**src/rtl/lfa_adc_reader.sv**
```systemverilog
// rtl/lfa_adc_reader.sv - ADC128S022 round-robin reader for the three LFA sensors
module lfa_adc_reader #(
  parameter logic [2:0] LEFT_CH   = 3'd3,
  parameter logic [2:0] MIDDLE_CH = 3'd4,
  parameter logic [2:0] RIGHT_CH  = 3'd5
) (
  input  logic        clk_3125KHz,
  input  logic        rst_n,
  input  logic        en,
  input  logic        adc_dout,
  output logic        adc_cs_n,
  output logic        adc_sclk,
  output logic        adc_din,
  output logic [11:0] left,
  output logic [11:0] middle,
  output logic [11:0] right,
  output logic        data_valid,
  output logic        busy
);

  typedef enum logic [1:0] {IDLE, START, SHIFT, GAP} state_t;

  state_t      state, state_nxt;
  logic [4:0]  p;
  logic [3:0]  bidx;
  logic [1:0]  slot, prev_slot;
  logic [2:0]  addr;
  logic        prime;
  logic [11:0] shreg;
  logic [11:0] sample_word;
  logic        frame_end;

  assign bidx        = p[4:1];
  assign frame_end   = (state == SHIFT) && (p == 5'd31);
  // The last bit arrives on p = 31, so the stored word includes it directly.
  assign sample_word = {shreg[10:0], adc_dout};

  always_comb begin
    case (slot)
      2'd0:    addr = LEFT_CH;
      2'd1:    addr = MIDDLE_CH;
      default: addr = RIGHT_CH;
    endcase
  end

  always_ff @(posedge clk_3125KHz or negedge rst_n) begin
    if (!rst_n) state <= IDLE;
    else        state <= state_nxt;
  end

  always_comb begin
    state_nxt = state;
    adc_cs_n  = 1'b1;
    adc_sclk  = 1'b1;
    adc_din   = 1'b0;
    busy      = 1'b1;
    case (state)
      IDLE: begin
        busy = 1'b0;
        if (en) state_nxt = START;
      end
      START: begin
        adc_cs_n  = 1'b0;
        state_nxt = SHIFT;
      end
      SHIFT: begin
        adc_cs_n = 1'b0;
        adc_sclk = p[0];
        case (bidx)
          4'd2:    adc_din = addr[2];
          4'd3:    adc_din = addr[1];
          4'd4:    adc_din = addr[0];
          default: adc_din = 1'b0;
        endcase
        if (p == 5'd31) state_nxt = GAP;
      end
      GAP: begin
        if (p == 5'd1) state_nxt = en ? START : IDLE;
      end
      default: state_nxt = IDLE;
    endcase
  end

  always_ff @(posedge clk_3125KHz or negedge rst_n) begin
    if (!rst_n) begin
      p          <= 5'd0;
      slot       <= 2'd0;
      prev_slot  <= 2'd0;
      prime      <= 1'b0;
      shreg      <= 12'd0;
      left       <= 12'd0;
      middle     <= 12'd0;
      right      <= 12'd0;
      data_valid <= 1'b0;
    end else begin
      data_valid <= 1'b0;
      case (state)
        IDLE: begin
          p <= 5'd0;
          if (en) begin
            slot  <= 2'd0;
            prime <= 1'b0;
          end
        end
        START: p <= 5'd0;
        SHIFT: begin
          p <= p + 5'd1;
          if (p[0] && (bidx >= 4'd4)) shreg <= sample_word;
          if (frame_end) begin
            prime     <= 1'b1;
            prev_slot <= slot;
            slot      <= (slot == 2'd2) ? 2'd0 : slot + 2'd1;
            // The ADC answers one frame late, so the word belongs to prev_slot.
            if (prime) begin
              case (prev_slot)
                2'd0: left <= sample_word;
                2'd1: middle <= sample_word;
                default: begin
                  right      <= sample_word;
                  data_valid <= 1'b1;
                end
              endcase
            end
          end
        end
        GAP: p <= (p == 5'd1) ? 5'd0 : p + 5'd1;
        default: p <= 5'd0;
      endcase
    end
  end

endmodule

```
**config.mk**
```make
export PLATFORM = ihp-sg13g2
export DESIGN_NAME = lfa_adc_reader
export DESIGN_NICKNAME = d
export VERILOG_FILES = /design/src/rtl/lfa_adc_reader.sv
export SDC_FILE = /design/constraint.sdc
export NUM_CORES = 1
export LEC_CHECK = 0
export BUFFER_PORTS_ARGS = -buffer_cell sg13g2_buf_2
export CORE_AREA = 18 18 119 122
export CTS_CLUSTER_DIAMETER = 40
export DETAILED_ROUTE_END_ITERATION = 8
export DIE_AREA = 0 0 137 140
export PLACE_DENSITY = 0.67
export SYNTH_ARGS = -nofsm -noshare
export SYNTH_HDL_FRONTEND = slang
export SYNTH_SLANG_ARGS = --single-unit
```
**constraint.sdc**
```tcl
create_clock -name clk_3125KHz -period 2.5 [get_ports clk_3125KHz]
set_clock_uncertainty 0.15 [all_clocks]
set_input_delay 0.25 -clock clk_3125KHz [delete_from_list [all_inputs] [get_ports clk_3125KHz]]
set_output_delay 0.25 -clock clk_3125KHz [all_outputs]
set_load 0.05 [all_outputs]
```
# Word level (Yosys, flattened, before mapping)

Cells that the tools add are included.

Add/subtract/negate cells: 2
Magnitude comparators: 1
Equality and inequality tests: 15
Mux-type cells: 24
Bitwise gates (word level): 1
Reductions and logical operators: 16

Operators by type and width:

| operator              | count |
|---|---|
| $pmux W5 S3           | 1 |
| $mux W2               | 6 |
| $reduce_and A4 Y1     | 3 |
| $mux W1               | 11 |
| $eq A4 B2 Y1 const B  | 2 |
| $pmux W2 S4           | 1 |
| $eq A2 B1 Y1 const B  | 3 |
| $eq A2 B2 Y1 const B  | 3 |
| $logic_not A2 Y1      | 3 |
| $ne A2 B2 Y1 const B  | 3 |
| $pmux W3 S2           | 1 |
| $reduce_and A3 Y1     | 2 |
| $reduce_or A2 Y1      | 3 |
| $add A5 B1 Y5 const B | 1 |
| $eq A5 B1 Y1 const B  | 1 |
| $eq A5 B5 Y1 const B  | 1 |
| $mux W5               | 1 |
| $eq A4 B3 Y1 const B  | 1 |
| $ge A4 B3 Y1 const B  | 1 |
| $pmux W2 S2           | 1 |
| $reduce_and A2 Y1     | 2 |
| $pmux W1 S3           | 1 |
| $add A2 B1 Y2 const B | 1 |
| $logic_and A1 B1 Y1   | 2 |
| 4 further kinds       | 4 |

Register bits after elaboration: 60
Input bits: 4
Output and inout port bits: 41
Word-level logic and storage cells: 69

# Depth between registers and ports, before layout

Word-level depth: 6
Mapped depth: 8
Gate-level depth less buffers: 4

# Worst setup path before layout

OpenSTA, ideal clock, no wires.

Path kind: flip-flop to flip-flop
Start point: register p[1]
End point: register left[0]
Setup time: 0.123 ns
Data arrival time: 1.153 ns
Data required time: 2.227 ns
Path slack: 1.074 ns
Stages on the path, launching flop included: 7
Path buffers: 2
Clock period less this slack: 1.426 ns
Cells stage by stage: dfrbpq_1 -> and4_1 -> and3_1 -> buf_4 -> and4_1 -> buf_4 -> mux2_1

Cells in the longest elaborated chain, start to end: 3

Ends and longest elaborated chain:

| item                        | line | text |
|---|---|---|
| from (decl)                 | 24   | `logic [4:0] p;` |
| from (signal assigned)      | 107  | `p <= p + 5'd1;` |
| from (signal assigned)      | 126  | `GAP: p <= (p == 5'd1) ? 5'd0 : p + 5'd1;` |
| $eq A5 B5 Y1                | 34   | `assign frame_end = (state == SHIFT) && (p == 5'd31);` |
| $logic_and A1 B1 Y1         | 34   |  |
| $reduce_and A4 Y1 (no line) | n/a  |  |
| to (signal assigned)        | 116  | `2'd0: left <= sample_word;` |
| to (decl)                   | 14   | `output logic [11:0] left,` |

Every way passes these cells.
A chain may end at the register's enable or synchronous reset.

# Worst setup path after layout

Start point: register p[1]
End point: register middle[5]

Cells in the longest elaborated chain, start to end: 3

Ends and longest elaborated chain:

| item                        | line | text |
|---|---|---|
| $eq A5 B5 Y1                | 34   |  |
| $logic_and A1 B1 Y1         | 34   |  |
| $reduce_and A4 Y1 (no line) | n/a  |  |
| to (signal assigned)        | 117  | `2'd1: middle <= sample_word;` |
| to (decl)                   | 15   | `output logic [11:0] middle,` |

Every way passes these cells.

==> results.md <==
- The run finished, with violations left.
- The checks that failed: fanout limit.
- The hold violation count in the final report came to 0.
- Counting flops and latches in the post-synthesis netlist gives 60.
- Tracing the worst setup path back leads to its startpoint at p[1]$_DFF_PN0_.
- Together, buffers and inverters on the worst path number 1.
- The worst setup path is launched from a flop.
- The clock buffer count from CTS is 17.
- For the worst setup path, the data required time is 2.56 ns.
- The leftover overflow at the end of global routing is 0.
- The HPWL after detailed placement is 5.04 mm.
- The cell row count is 27.
- The largest single stage delay on the critical path is 0.42 ns.
- The power density of the placed cells is 481 nW/um2.
- For this run, the detailed router's first-pass iteration total came to 2.
- The final weighted congestion in routability-driven placement is 0.511.
- The primary flip-flop cell chosen by synthesis mapping is dfrbpq_1.
- The H-tree was split into 4 levels.
- The later pin in the worst-skew pair is clocked with a latency of 0.32 ns.
- The clock tree from TritonCTS is built.
- The smallest hold slack is 0.0166 ns.
- The internal portion of the total power is 2060 uW.
- The global-route total usage across every layer is 0.0530.
- The number of vias per cell is 5.99.
- The number of resized instances in the post-cts repair step is 0.
- The type of the worst setup path is reg -> reg.
- The share of power burned in registers is 0.594.
- Setup repair after global routing left no endpoint under its margin.
- Buffers added to address setup during post-CTS repair amount to 0.
- dfrbpq_1 takes more of the synthesized area than any other cell.
- The number of diodes added for antenna fixing is 0.
- Relative to the synthesized area, the layout overhead comes to 18.9%.
- The full die area is 19200 um2.
- The kind of cell adding the most delay to the critical path is simple AND/OR/NAND/NOR gates.
- The number of setup violations in the final report is 0.
- Of the available clock period, the critical path in the final layout requires 0.739.
- The library cell used as clock root buffer is buf_4.
- The wire length of the first global-routing pass is 11.1 mm.
- For this run, the number of Yosys warnings is 1.
- The worst IR drop on VDD is 5780 uV.
- The critical path depth in cells is 5.
- The net count of the finished layout is 250.
- The clock-pin slew on the worst setup and hold paths is 0.03 ns.
- In the routed design, unresolved DRC markers number 0.
- The via count of the first global-routing pass came to 1665.
- The share of total power dissipated in combinational logic is 0.116.
- The register-to-register path setup slack is 0.65 ns.
- For the final routed database, the setup TNS stands at 0 ns.
- Sorting the synthesized cells by area gives the leading types as dfrbpq_1, mux2_1, o21ai_1.
- Synthesis produced a netlist with a net count of 179.
- The signal on the critical path passes through and4_1, and3_1, nand4_1, buf_1, mux2_1.
- The data arrival time of the worst path is 1.91 ns.
- The switching power is 503 uW.
- Summing over every cut layer, the via total after detailed routing is 1486.
- The wire length the detailed router placed on Metal2 is 3.54 mm.
- The number of antenna-violating nets in the routed design is 0.
- The sequential area share after synthesis is 0.657.
- In this run the critical register-to-register path is launched from p[1]$_DFF_PN0_.
- The average instance in the mapped netlist occupies 25.6 um2.
- At the pin with the least slew margin, the transition time is 0.436 ns.
- The capturing element type of the critical path is a flop.
- The die is 137 um wide.
- The worst hold path belongs to the class in -> async.
- After the flow finishes, the layout carries non-filler instances totaling 248.
- The critical-path maximum fanout is 8.
- The iteration-0 DRC count of the detailed router is 62.
- The largest net degree at the start of global routing is 17.
- The initial antenna violation count is 0.
- In this run the count of I/O pins placed on the die edge is 45.
- The die is 140 um tall.
- In this run the critical register-to-register path is captured at middle[5]$_DFFE_PN0P_.
- The tightest slew margin relative to the limit is 0.826.
- The cell with the largest stage delay on the worst path is nand4_1.
- The max-slew violation total from the final report is 0.
- Dividing the detail-routed wire length by the instance count gives 27.2 um.
- The max-fanout violation count is 1.
- The count of inserted tapcells is 0.
- The number of buffers on the longest clock path is 2.
- The region available for standard cell placement spans 10200 um2.
- The number of cells on the worst reg-to-reg path is 5.
- The routed wire length on Metal3 is 3.20 mm.
- The reported max-cap violation count is 0.
- The cell area after technology mapping is 4470 um2.
- In this run the worst setup path terminates at middle[5]$_DFFE_PN0P_.
- After technology mapping, the gate count stands at 175.
- The routed design has 6.74 mm of wire.
- The cell count after placement is 225.
- For this design the static power due to leakage is 0.343 uW.
- The final critical-path required period is 1.85 ns.
- Derived from the worst setup path, the maximum achievable clock frequency is 541 MHz.
- The total Metal4 wirelength after detailed routing is 2 um.
- Of the cells placed in the final design, the portion with a size suffix greater than 1 is 0.254.
- The share of the synthesized area in the top cell type is 0.657.
- The number of clock sinks is 60.
- During placement, the flow inserted port buffers numbering 44.
- The number of unique standard cell types used by synthesis is 25.
- The clock share of power is 0.290.
- The initial utilization of the core area, before any placement, comes to 0.437.
- The switching part of the total power is 0.197.
layout by cell type, fill, tap and decap left out:
cell           count
dfrbpq_1          60
o21ai_1           10
nand2b_1           3
or2_1              1
mux2_1            48
inv_1              9
dlygate4sd3_1      2
a21oi_1            2
and4_1             2
nor4_1             1
xnor2_1            2
nand2_1            6
a21o_1             1
buf_1             13
nand4_1            2
buf_8             16
buf_2             45
nor2b_2            1
and2_1             1
nor2b_1            4
and3_1             3
xor2_1             3
nor2_1             8
buf_4              1
a22oi_1            2
nand3_1            2
synth_stat cells (3+ instances only):
cell type   n
nor2b_1     4
mux2_1     48
xor2_1      3
nand2b_1    3
dfrbpq_1   60
and3_1      3
nand2_1     6
inv_1       5
buf_4       4
nor2_1      8
o21ai_1    10
sequential cells by signal, summed over array words and instances (netlist names):
register,cells
prev_slot,2
middle,12
data_valid,1
state,2
prime,1
slot,2
shreg,11
left,12
p,5
right,12
stage by stage:
| step | power (uW) | worst slack, ns | utilization | area, um2 |
|---|---|---|---|---|
| 5_1_grt | 2660 | 0.534 | 0.519 | 5320 |
| 6_report | 2560 | 0.653 | 0.519 | 5320 |
| 3_3_place_gp | 1830 | 0.698 | 0.476 | 4870 |
| 2_1_floorplan | 1740 | 1.07 | - | 4470 |
| 3_5_place_dp | 1830 | 0.660 | 0.476 | 4870 |
| 4_1_cts | 2580 | 0.650 | 0.519 | 5320 |
worst min-delay path by stage:
stage,end,from
2_1_floorplan,prev_slot[0]$_DFFE_PN0P_,prev_slot[0]$_DFFE_PN0P_
3_3_place_gp,prev_slot[0]$_DFFE_PN0P_,prev_slot[0]$_DFFE_PN0P_
3_5_place_dp,right[6]$_DFFE_PN0P_,right[6]$_DFFE_PN0P_
4_1_cts,middle[1]$_DFFE_PN0P_,rst_n
5_1_grt,middle[0]$_DFFE_PN0P_,rst_n
6_report,middle[0]$_DFFE_PN0P_,rst_n
final cells by class:
cell class	count	area (um2)
clock buffers	17	392
clock inverters	4	21.8
fillers	551	4920
inverters	5	27.2
multi-input cells	102	1400
flip-flops and latches	60	2940
repair buffers	60	535
kinds of logic after synthesis:
logic type / after synthesis / synth area share
compound gates: 15 / 0.0320
xor+xnor: 5 / 0.0162
buf+inv: 13 / 0.0296
flops: 60 / 0.657
mux: 48 / 0.195
simple gates: 34 / 0.0702
metal layers:
metal,global-route usage,share of wire
Metal5,0,0
Metal4,0,0.00030
Metal3,0.0876,0.47
Metal2,0.130,0.53
power groups by stage:
stage	clock [uW]	sequential, uW	combinational (uW)
final	743	1520	297
after CTS	758	1520	300
after global routing	796	1530	326
after global placement	0	1530	298
after floorplan	0	1510	237
after detailed placement	0	1530	297
what timing repair did:
| action | in CTS | in global routing |
|---|---|---|
| hold buffers | 2 | 0 |
| hold endpoints to repair | 5 | 0 |
| setup endpoints to repair | 0 | 0 |
(Power assumes the default switching activity.)
